$ cat config.mk
export PLATFORM = ihp-sg13g2
export DESIGN_NAME = mem_arbiter
export DESIGN_NICKNAME = d
export VERILOG_FILES = /design/src/rtl/mem_arb_pkg.sv /design/src/rtl/mem_arb_timer.sv /design/src/rtl/mem_arbiter.sv
export SDC_FILE = /design/constraint.sdc
export NUM_CORES = 1
export LEC_CHECK = 0
export ABC_AREA = 0
export BUFFER_PORTS_ARGS = -buffer_cell sg13g2_buf_2
export CORE_UTILIZATION = 50
export DETAILED_ROUTE_END_ITERATION = 10
export PLACE_DENSITY_LB_ADDON = 0.15
export RECOVER_POWER = 100
export SLEW_MARGIN = 20
export SYNTH_ARGS = -nofsm -noshare
export SYNTH_HDL_FRONTEND = slang
export SYNTH_SLANG_ARGS = --single-unit
$ cat constraint.sdc
create_clock -name clk -period 1.3 [get_ports clk]
set_input_delay 0.13 -clock clk [delete_from_list [all_inputs] [get_ports clk]]
set_output_delay 0.13 -clock clk [all_outputs]
set_load 0.005 [all_outputs]
$ cat src/rtl/mem_arb_pkg.sv
// Shared types and constants for the unified-memory arbiter (mem_arbiter).
package mem_arb_pkg;

    typedef enum logic [1:0] {
        IDLE   = 2'd0,
        BUSY_I = 2'd1,
        BUSY_D = 2'd2,
        RESP   = 2'd3
    } arb_state_t;

    typedef enum logic {
        INSTR = 1'b0,
        DATA  = 1'b1
    } owner_t;

    localparam int WAIT_MAX_DEF = 16;
    localparam int TIMER_W      = $clog2(WAIT_MAX_DEF + 1);

    function automatic int timer_width(input int wait_max);
        return $clog2(wait_max + 1);
    endfunction

endpackage

$ cat src/rtl/mem_arb_timer.sv
// Access watchdog for mem_arbiter: counts BUSY cycles from zero and flags the
// last cycle the memory is allowed before the access is abandoned.
module mem_arb_timer
    import mem_arb_pkg::*;
#(
    parameter int WAIT_MAX = WAIT_MAX_DEF,
    parameter int TW       = timer_width(WAIT_MAX)
) (
    input  logic clk,
    input  logic reset,
    input  logic clear,
    input  logic count,
    output logic expired
);

    localparam logic [TW-1:0] LAST = TW'(WAIT_MAX - 1);

    logic [TW-1:0] count_r;

    // Cycle counter; saturates on the last permitted cycle.
    always_ff @(posedge clk or negedge reset) begin
        if (!reset) begin
            count_r <= {TW{1'b0}};
        end else if (clear) begin
            count_r <= {TW{1'b0}};
        end else if (count && (count_r != LAST)) begin
            count_r <= count_r + TW'(1);
        end else begin
            count_r <= count_r;
        end
    end

    assign expired = (count_r == LAST);

endmodule

$ cat src/rtl/mem_arbiter.sv
// Arbiter sharing one single-ported memory between the CPU fetch and data ports.
// Build option MEM_ARB_RR_EN: round-robin on simultaneous requests; otherwise data wins.
module mem_arbiter
    import mem_arb_pkg::*;
#(
    parameter int WIDTH    = 32,
    parameter int WAIT_MAX = WAIT_MAX_DEF
) (
    input  logic             clk,
    input  logic             reset,
    input  logic             iReq,
    input  logic [WIDTH-1:0] iAddr,
    output logic [WIDTH-1:0] iRdata,
    output logic             iAck,
    input  logic             dReq,
    input  logic             dWe,
    input  logic [WIDTH-1:0] dAddr,
    input  logic [WIDTH-1:0] dWdata,
    output logic [WIDTH-1:0] dRdata,
    output logic             dAck,
    output logic             busErr,
    output logic             memReq,
    output logic             memWe,
    output logic [WIDTH-1:0] memAddr,
    output logic [WIDTH-1:0] memWdata,
    input  logic [WIDTH-1:0] memRdata,
    input  logic             memReady
);

    localparam logic [WIDTH-1:0] ZERO_W = {WIDTH{1'b0}};

    arb_state_t       state_r,      state_nx;
    owner_t           owner_r,      owner_nx;
    owner_t           last_owner_r, last_owner_nx;
    logic             mem_req_r,    mem_req_nx;
    logic             mem_we_r,     mem_we_nx;
    logic [WIDTH-1:0] mem_addr_r,   mem_addr_nx;
    logic [WIDTH-1:0] mem_wdata_r,  mem_wdata_nx;
    logic [WIDTH-1:0] i_rdata_r,    i_rdata_nx;
    logic [WIDTH-1:0] d_rdata_r,    d_rdata_nx;
    logic             i_ack_r,      i_ack_nx;
    logic             d_ack_r,      d_ack_nx;
    logic             bus_err_r,    bus_err_nx;

    logic             timer_clear_s;
    logic             timer_count_s;
    logic             timer_expired_s;
    logic             prefer_data_s;
    logic             grant_data_s;
    logic [WIDTH-1:0] resp_data_s;

`ifdef MEM_ARB_RR_EN
    assign prefer_data_s = (last_owner_r == INSTR);
`else
    assign prefer_data_s = 1'b1;
`endif

    // A lone requester always wins; on a tie the preference decides.
    assign grant_data_s = dReq && (!iReq || prefer_data_s);

    mem_arb_timer #(
        .WAIT_MAX (WAIT_MAX)
    ) u_timer (
        .clk     (clk),
        .reset   (reset),
        .clear   (timer_clear_s),
        .count   (timer_count_s),
        .expired (timer_expired_s)
    );

    // Next-state and next-output logic for the arbitration FSM.
    always_comb begin
        state_nx      = state_r;
        owner_nx      = owner_r;
        last_owner_nx = last_owner_r;
        mem_req_nx    = mem_req_r;
        mem_we_nx     = mem_we_r;
        mem_addr_nx   = mem_addr_r;
        mem_wdata_nx  = mem_wdata_r;
        i_rdata_nx    = i_rdata_r;
        d_rdata_nx    = d_rdata_r;
        i_ack_nx      = 1'b0;
        d_ack_nx      = 1'b0;
        bus_err_nx    = 1'b0;
        timer_clear_s = 1'b0;
        timer_count_s = 1'b0;
        resp_data_s   = ZERO_W;

        case (state_r)
            IDLE: begin
                timer_clear_s = 1'b1;
                if (grant_data_s) begin
                    state_nx     = BUSY_D;
                    owner_nx     = DATA;
                    mem_req_nx   = 1'b1;
                    mem_we_nx    = dWe;
                    mem_addr_nx  = dAddr;
                    mem_wdata_nx = dWdata;
                end else if (iReq) begin
                    state_nx     = BUSY_I;
                    owner_nx     = INSTR;
                    mem_req_nx   = 1'b1;
                    mem_we_nx    = 1'b0;
                    mem_addr_nx  = iAddr;
                    mem_wdata_nx = ZERO_W;
                end else begin
                    state_nx     = IDLE;
                end
            end

            BUSY_I, BUSY_D: begin
                // memReady beats a coinciding timeout; stores return zero data.
                if (memReady || timer_expired_s) begin
                    state_nx    = RESP;
                    mem_req_nx  = 1'b0;
                    mem_we_nx   = 1'b0;
                    bus_err_nx  = !memReady;
                    resp_data_s = (memReady && !mem_we_r) ? memRdata : ZERO_W;
                    if (state_r == BUSY_D) begin
                        d_ack_nx   = 1'b1;
                        d_rdata_nx = resp_data_s;
                    end else begin
                        i_ack_nx   = 1'b1;
                        i_rdata_nx = resp_data_s;
                    end
                end else begin
                    timer_count_s = 1'b1;
                end
            end

            RESP: begin
                state_nx      = IDLE;
                last_owner_nx = owner_r;
            end

            default: begin
                state_nx   = IDLE;
                mem_req_nx = 1'b0;
                mem_we_nx  = 1'b0;
            end
        endcase
    end

    // FSM state register.
    always_ff @(posedge clk or negedge reset) begin
        if (!reset) begin
            state_r <= IDLE;
        end else begin
            state_r <= state_nx;
        end
    end

    // Memory-bus, response and ownership registers.
    always_ff @(posedge clk or negedge reset) begin
        if (!reset) begin
            owner_r      <= INSTR;
            last_owner_r <= INSTR;
            mem_req_r    <= 1'b0;
            mem_we_r     <= 1'b0;
            mem_addr_r   <= ZERO_W;
            mem_wdata_r  <= ZERO_W;
            i_rdata_r    <= ZERO_W;
            d_rdata_r    <= ZERO_W;
            i_ack_r      <= 1'b0;
            d_ack_r      <= 1'b0;
            bus_err_r    <= 1'b0;
        end else begin
            owner_r      <= owner_nx;
            last_owner_r <= last_owner_nx;
            mem_req_r    <= mem_req_nx;
            mem_we_r     <= mem_we_nx;
            mem_addr_r   <= mem_addr_nx;
            mem_wdata_r  <= mem_wdata_nx;
            i_rdata_r    <= i_rdata_nx;
            d_rdata_r    <= d_rdata_nx;
            i_ack_r      <= i_ack_nx;
            d_ack_r      <= d_ack_nx;
            bus_err_r    <= bus_err_nx;
        end
    end

    assign memReq   = mem_req_r;
    assign memWe    = mem_we_r;
    assign memAddr  = mem_addr_r;
    assign memWdata = mem_wdata_r;
    assign iRdata   = i_rdata_r;
    assign dRdata   = d_rdata_r;
    assign iAck     = i_ack_r;
    assign dAck     = d_ack_r;
    assign busErr   = bus_err_r;

endmodule

==> metrics.md, run 1 <==
| Metric | Value |
|---|---|
| Status | `finished, violations left` |
| Failing checks | `max-fanout violations` |
| Avg WL per Cell | `29.6 um` |
| Drt drc | `0` |
| DRT Metal2 WL | `16,900 um` |
| Post-synthesis compound-gate area fraction | `17.1%` |
| Largest family of logic cells by synthesized area | `compound AO/OA/AOI/OAI gates` |
| Crit path kind | `input port to flip-flop` |
| Port Buf Inserts | `266` |
| Tcrit/Tclk final | `93.9%` |
| GR Util All Layers | `12.1%` |
| Main synth FF type | `dfrbpq_1` |
| Setup TNS | `0 ns` |
| Leakage | `495 nW` |
| Fmax | `819 MHz` |
| XOR/XNOR Fraction of Synth Area | `0%` |
| RSZ-0062 raised after global routing | `no` |
| Antenna violations before repair | `0` |
| Total CTS buffers | `49` |
| Sequential area share after synthesis | `61.1%` |
| Mapped Avg Cell Area | `18.6 um^2` |
| CTS root buffer | `buf_8` |
| Max-slew violations | `0` |
| Die footprint | `34,200 um^2` |
| Final setup vio count | `0` |
| Top layer in use | `Metal4` |
| RR Endpoint | `iRdata[22]` |
| CTS tree | `done` |
| Final Cell Area | `16,600 um^2` |
| Die height | `185 um` |
| Core footprint | `22,000 um^2` |
| Area Overhead vs Synth | `47.6%` |
| Synth warnings | `1` |
| Synth unique cells | `26` |
| GPL Wtd Cong | `0.620` |
| RR Startpoint | `u_timer.count_r[3]` |
| Tap Count | `0` |
| Hold path depth | `4` |
| Max Cap Violations | `0` |
| Mapped Area | `11,200 um^2` |
| DP Worst Slack | `0.118 ns` |
| Multiplexer share of the synthesized area | `0%` |
| CP startpoint kind | `input port` |
| Initial core utilization | `51.0%` |
| Worst Hold Path EP | `dRdata[29]` |
| Worst-Skew Late Latency | `0.37 ns` |
| PD cells | `1120 nW/um^2` |
| Final nets | `1,191` |
| Metal3 routed WL | `13,300 um` |
| Placed cell areas | `13,700 um^2` |
| Max transition margin | `85.9%` |
| WL final | `31,600 um` |
| Clock slew at reported path FFs | `0.03 ns` |
| Min-delay src | `memRdata[29]` |
| Worst hold slack | `0.0177 ns` |
| Required @ worst endpoint | `1.55 ns` |
| Minimum clock period after layout | `1.22 ns` |
| Final hold vios | `0` |
| Share of cells above drive strength 1 | `18.3%` |
| Worst slew pin tran | `0.353 ns` |
| Drt first pass iters | `4` |
| Number of buffers on the longest clock path | `3` |
| Synth Register Bits | `140` |
| Worst Hold Class | `input port to flip-flop` |
| Detailed placement HPWL | `21,800 um` |
| Final WS setup | `0.0796 ns` |
| Die Wd | `185 um` |
| Largest net degree at the start of global routing | `17` |
| CP max FO | `8` |
| Row count | `39` |
| Synthesized instance count | `603` |
| Pins over their fanout limit | `1` |
| I/O pins | `267` |
| Clock sink count | `140` |
| Diode count | `0` |
| Simple-gate share of the synthesized area | `14.0%` |
| Antenna viol nets, final | `0` |
| Cell depth of the worst flop-to-flop path | `6` |
| Core occupancy in the finished layout | `75.3%` |
| Reg2reg setup slack | `0.09 ns` |
| Vias in the first global route | `6,293` |
| CP startpoint | `memReady` |
| Post-synth net total | `737` |
| Total congestion overflow | `0` |
| Post-route clock skew | `0.0126 ns` |
| Nature of the critical path endpoint | `flip-flop` |
| H-tree levels | `5` |
| Metal4 WL post-DR | `1420 um` |
| Maximum VDD drop | `17.9 mV` |
| DR vias | `6,195` |
| Via density | `5.81` |
| Worst EP arrival | `1.47 ns` |
| Initial DRC Count | `368` |
| First-pass GRT wire length | `46,400 um` |
registers in the layout (all words and copies together), names as in the netlist:
signal and count:
u_timer.count_r 5, dRdata 32, state_r 2, memReq 1
dAck 1, busErr 1, iRdata 32, memWdata 32
iAck 1, memAddr 32, memWe 1
report_power, final:
part,switching (mW),internal (mW)
clock network,1.60,3.67
logic,2.18,1.87
registers,0.747,8.54
total,4.53,14.1
through the flow:
step / total power, mW / std cells
detailed placement: 13.4 / 910
floorplan: 11.2 / 603
global placement: 13.3 / 910
global route: 19.4 / 1067
CTS: 18.9 / 1061
finish: 18.6 / 1067
kinds of logic (layout without fill, tap and decap cells):
logic type | after synthesis | in the layout
compound gates | 178 | 178
flops | 140 | 140
simple gates | 198 | 198
buf+inv | 87 | 551
area by class of cell:
type / instances / area [um^2]
clock inverters: 12 / 65.3
fillers: 923 / 5450
clock buffers: 49 / 1500
flip-flops and latches: 140 / 6860
inverters: 39 / 212
multi-input cells: 376 / 3490
repair buffers: 451 / 4440
critical path, stage by stage:
cell and delay [ns]:
dlygate4sd3_1 0.37, buf_2 0.12, nor2b_1 0.33, buf_2 0.22
nand2_1 0.11, nor2_1 0.10, a21o_1 0.09
cells in the final DEF (no fill, tap or decap):
cell type | synthesis | layout
and3_1 | 2 | 2
buf_1 | 26 | 212
nand4_1 | 2 | 2
or2_1 | 1 | 1
nand3_1 | 2 | 2
o21ai_1 | 40 | 40
buf_4 | 3 | 2
buf_8 | 3 | 35
a21o_1 | 64 | 64
buf_2 | 10 | 140
a221oi_1 | 2 | 2
dfrbpq_1 | 140 | 140
nand3b_1 | 1 | 1
a22oi_1 | 34 | 34
nor3_2 | 1 | 1
a21oi_1 | 38 | 38
nor4_1 | 1 | 1
dlygate4sd3_1 | 0 | 95
buf_16 | 6 | 16
and2_1 | 2 | 2
nor2_1 | 69 | 69
inv_1 | 39 | 51
nand2_1 | 72 | 72
nand2b_1 | 3 | 3
nor2b_1 | 38 | 38
nor3_1 | 3 | 3
or2_2 | 1 | 1
worst max-delay path by stage:
stage | end | slack [ns]
finish | iRdata[27] | 0.08
global route | iRdata[13] | 0.004
CTS | dRdata[22] | 0.1
detailed placement | dRdata[22] | 0.12
global placement | dRdata[10] | 0.16
floorplan | iRdata[23] | 0.31
Yosys cell counts, types with 2 or more instances:
master / count / area, um^2
dfrbpq_1: 140 / 6860
nand2_1: 72 / 523
nor2_1: 69 / 501
a21o_1: 64 / 813
o21ai_1: 40 / 363
inv_1: 39 / 212
a21oi_1: 38 / 345
nor2b_1: 38 / 345
a22oi_1: 34 / 369
buf_1: 26 / 189
buf_2: 10 / 90.7
buf_16: 6 / 272
buf_4: 3 / 43.5
buf_8: 3 / 70.8
nand2b_1: 3 / 27.2
nor3_1: 3 / 27.2
a221oi_1: 2 / 29.0
and2_1: 2 / 18.1
and3_1: 2 / 25.4
nand3_1: 2 / 18.1
nand4_1: 2 / 21.8
routing by layer:
layer   up-vias  GRT usage [%]
Metal4        0          0.369
Metal1     3038              -
Metal5        -              0
Metal2     2952           31.7
Metal3      205           17.8
what timing repair did:
action / in CTS / in global routing
gates resized for setup: 0 / 2
endpoints found under the hold margin: 104 / 5
setup buffers: 0 / 1
endpoints found under the setup margin: 0 / 13
hold buffers: 90 / 5
(Power assumes the default switching activity.)
==> inputs of run 2 (changes only) <==
CORE_UTILIZATION = 45   (was 50)
clock period = 1 ns   (was 1.3 ns; I/O delays follow)
==> run 2 against run 1 <==
The run ends with max-fanout violations, negative setup slack unresolved. Final area rose by 6.7%. First-iteration DRC count grew 14%. Register-to-register slack worse by 0.14 ns. Highest routed layer unchanged. Via count increased by 2.8%. Setup slack got worse by 0.13 ns. Clock skew rose by 0.0059 ns. Critical path depth shrank 1. Total power is 34% higher. Worst hold slack worse by 0.0030 ns. Global-route usage fell by 0.52 points. Non-clock buffer count grew 61.
==> metrics.md, run 2 (synthesis results as in run 1) <==
| Metric | Value |
|---|---|
| Pins over their fanout limit | `1 (unchanged)` |
| Via density | `5.65 (-2.8%)` |
| WL final | `32,300 um (+2.2%)` |
| Clock sink count | `140 (unchanged)` |
| DR vias | `6,368 (+2.8%)` |
| Diode count | `0 (unchanged)` |
| DRT Metal2 WL | `16,900 um (+0.11%)` |
| Initial DRC Count | `418 (+14%)` |
| Port Buf Inserts | `266 (unchanged)` |
| Clock slew at reported path FFs | `0.03 ns (about the same)` |
| Leading cell type in the layout, fill and taps excluded | `buf_1` |
| CTS tree | `done` |
| Minimum clock period after layout | `1.05 ns` |
| Detailed placement HPWL | `22,300 um (+2.1%)` |
| Max Cap Violations | `0 (unchanged)` |
| First-pass GRT wire length | `48,400 um (+4.3%)` |
| Largest net degree at the start of global routing | `17 (unchanged)` |
| Final total power | `24.9 mW (+34%)` |
| Leakage | `592 nW (+20%)` |
| CP peak stage delay | `0.19 ns (-0.18 ns)` |
| Number of buffers on the longest clock path | `3 (unchanged)` |
| Drt drc | `0 (unchanged)` |
| Die height | `193 um (+4.4%)` |
| Antenna violations before repair | `0 (unchanged)` |
| Total CTS buffers | `49 (unchanged)` |
| Die Wd | `193 um (+4.4%)` |
| Total congestion overflow | `0 (unchanged)` |
| Worst slew pin tran | `0.242 ns (-0.112 ns)` |
| Final setup vio count | `78 (+78)` |
| Max-slew violations | `0 (unchanged)` |
| Max transition margin | `90.4% (+4.5 points)` |
| Required @ worst endpoint | `1.22 ns (-0.33 ns)` |
| Status | `finished, violations left` |
| Filler instances | `1,074 (+16%)` |
| Core footprint | `24,400 um^2 (+11%)` |
| Die footprint | `37,200 um^2 (+9.0%)` |
| Most frequent cells in the layout | `212 x buf_1, 144 x buf_2, 139 x dfrbpq_1, 125 x dlygate4sd3_1, 71 x nand2_1` |
| Cell chain of the critical path | `nor2_1, o21ai_1, buf_1, buf_4, buf_8, o21ai_1` |
| Final nets | `1,252 (+5.1%)` |
| GR Util All Layers | `11.6% (-0.52 points)` |
| Final WS setup | `-0.0504 ns (-0.130 ns)` |
| Nature of the critical path endpoint | `flip-flop` |
| Area Overhead vs Synth | `57.5%` |
| Slowest-stage cell, CP | `dfrbpq_1` |
| Post-Layout Cell Count | `1,128 (+5.7%)` |
| Worst Hold Class | `input port to flip-flop` |
| Maximum VDD drop | `30.5 mV (+71%)` |
| Final hold vios | `0 (unchanged)` |
| Post-route clock skew | `0.0185 ns (+0.00589 ns)` |
| CP max FO | `8 (unchanged)` |
| RSZ-0062 raised after global routing | `yes` |
| Metal3 routed WL | `13,800 um (+3.9%)` |
| DP Cell Count | `930 (+2.2%)` |
| Antenna viol nets, final | `0 (unchanged)` |
| Initial core utilization | `46.0% (-5.0 points)` |
| Worst-Skew Late Latency | `0.37 ns (about the same)` |
| Vias in the first global route | `6,638 (+5.5%)` |
| CTS root buffer | `buf_8` |
| Metal4 WL post-DR | `1580 um (+11%)` |
| Row count | `41 (+5.1%)` |
| Failing checks | `max-fanout violations, negative setup slack` |
| Crit path kind | `flip-flop to flip-flop` |
| Drt first pass iters | `5 (+1)` |
| Avg WL per Cell | `28.6 um (-3.3%)` |
| PD cells | `1410 nW/um^2 (+26%)` |
| Final Cell Area | `17,700 um^2 (+6.7%)` |
| I/O pins | `267 (unchanged)` |
| Tcrit/Tclk final | `105%` |
| Most frequent CP cell | `o21ai_1` |
| Placed cell areas | `14,200 um^2 (+3.5%)` |
| Share of cells above drive strength 1 | `20.5% (+2.2 points)` |
| CP startpoint kind | `flip-flop` |
| Tap Count | `0 (unchanged)` |
| GPL Wtd Cong | `0.633 (+2.1%)` |
| Worst EP arrival | `1.27 ns (-0.20 ns)` |
| Fmax | `952 MHz` |
| H-tree levels | `5 (unchanged)` |
| Reg2reg setup slack | `-0.05 ns (-0.14 ns)` |
run 2: cell count changes in the layout (fill, tap and decap cells not counted):
| cell | change |
|---|---|
| nor2b_2 | +1 |
| dfrbpq_2 | +1 |
| dlygate4sd3_1 | +30 |
| buf_8 | +20 |
| buf_2 | +4 |
| dfrbpq_1 | -1 |
| inv_2 | +2 |
| nor2b_1 | -1 |
| inv_1 | -2 |
| nand2_2 | +1 |
| nand2_1 | -1 |
| buf_4 | +7 |
run 2: where the power goes:
group | internal [mW] | switching (mW)
registers | 11.1 | 0.917
logic | 3.10 | 3.02
clock network | 4.77 | 2.03
run 2: layout make-up:
type                            instances  area, um^2  area share (%)
Sequential cell                       140        6860            38.8
Multi-Input combinational cell        376        3490            19.8
Timing Repair Buffer                  512        5540            31.3
Clock inverter                         12        65.3           0.370
Clock buffer                           49        1500            8.51
Inverter                               39         216            1.22
run 2: path summary, 6_finish.rpt:
kind / to / startpoint / cells past startpoint
worst min register to register: memAddr[14] / memAddr[14] / 2
worst max register to register: memAddr[6] / state_r[0] / 6
min in group asynchronous: u_timer.count_r[1] / reset / 2
worst min-delay path: memAddr[27] / dAddr[27] / 3
worst max-delay path: memAddr[6] / state_r[0] / 6
max in group asynchronous: dRdata[7] / reset / 3
run 2: per-stage QoR:
| stage | setup WS (ns) | util (%) | setup TNS (ns) | hold slack (ns) |
|---|---|---|---|---|
| 6_report | -0.0504 | 72.4 | -1.12 | 0.0147 |
| 2_1_floorplan | 0.00719 | - | 0 | 0.197 |
| 4_1_cts | -0.0784 | 73.2 | -2.06 | 0.00106 |
| 5_1_grt | -0.167 | 72.4 | -10.81 | 0.0133 |
| 3_5_place_dp | -0.0435 | 58.1 | -0.683 | 0.277 |
| 3_3_place_gp | -0.00296 | 58.1 | -0.0173 | 0.272 |
run 2: layer usage:
| layer | vias to the layer above | global-route usage, % | share of wire, % |
|---|---|---|---|
| Metal5 | - | 0 | 0 |
| Metal3 | 219 | 17.1 | 43 |
| Metal4 | 0 | 0.911 | 4.9 |
| Metal2 | 2986 | 29.6 | 52 |
| Metal1 | 3163 | - | - |
run 2: worst max-delay path: cells and delay by family (launching register included):
kind / cells / cell delay, ns
compound gates: 2 / 0.20
flops: 1 / 0.19
buf+inv: 3 / 0.41
simple gates: 1 / 0.12
run 2: what timing repair did:
item | in CTS | in global routing
gates resized for setup | 6 | 18
setup endpoints to repair | 51 | 116
hold buffers | 125 | 0
setup buffers | 6 | 10
gates cloned | 0 | 0
endpoints found under the hold margin | 129 | 0
pin swaps | 43 | 15
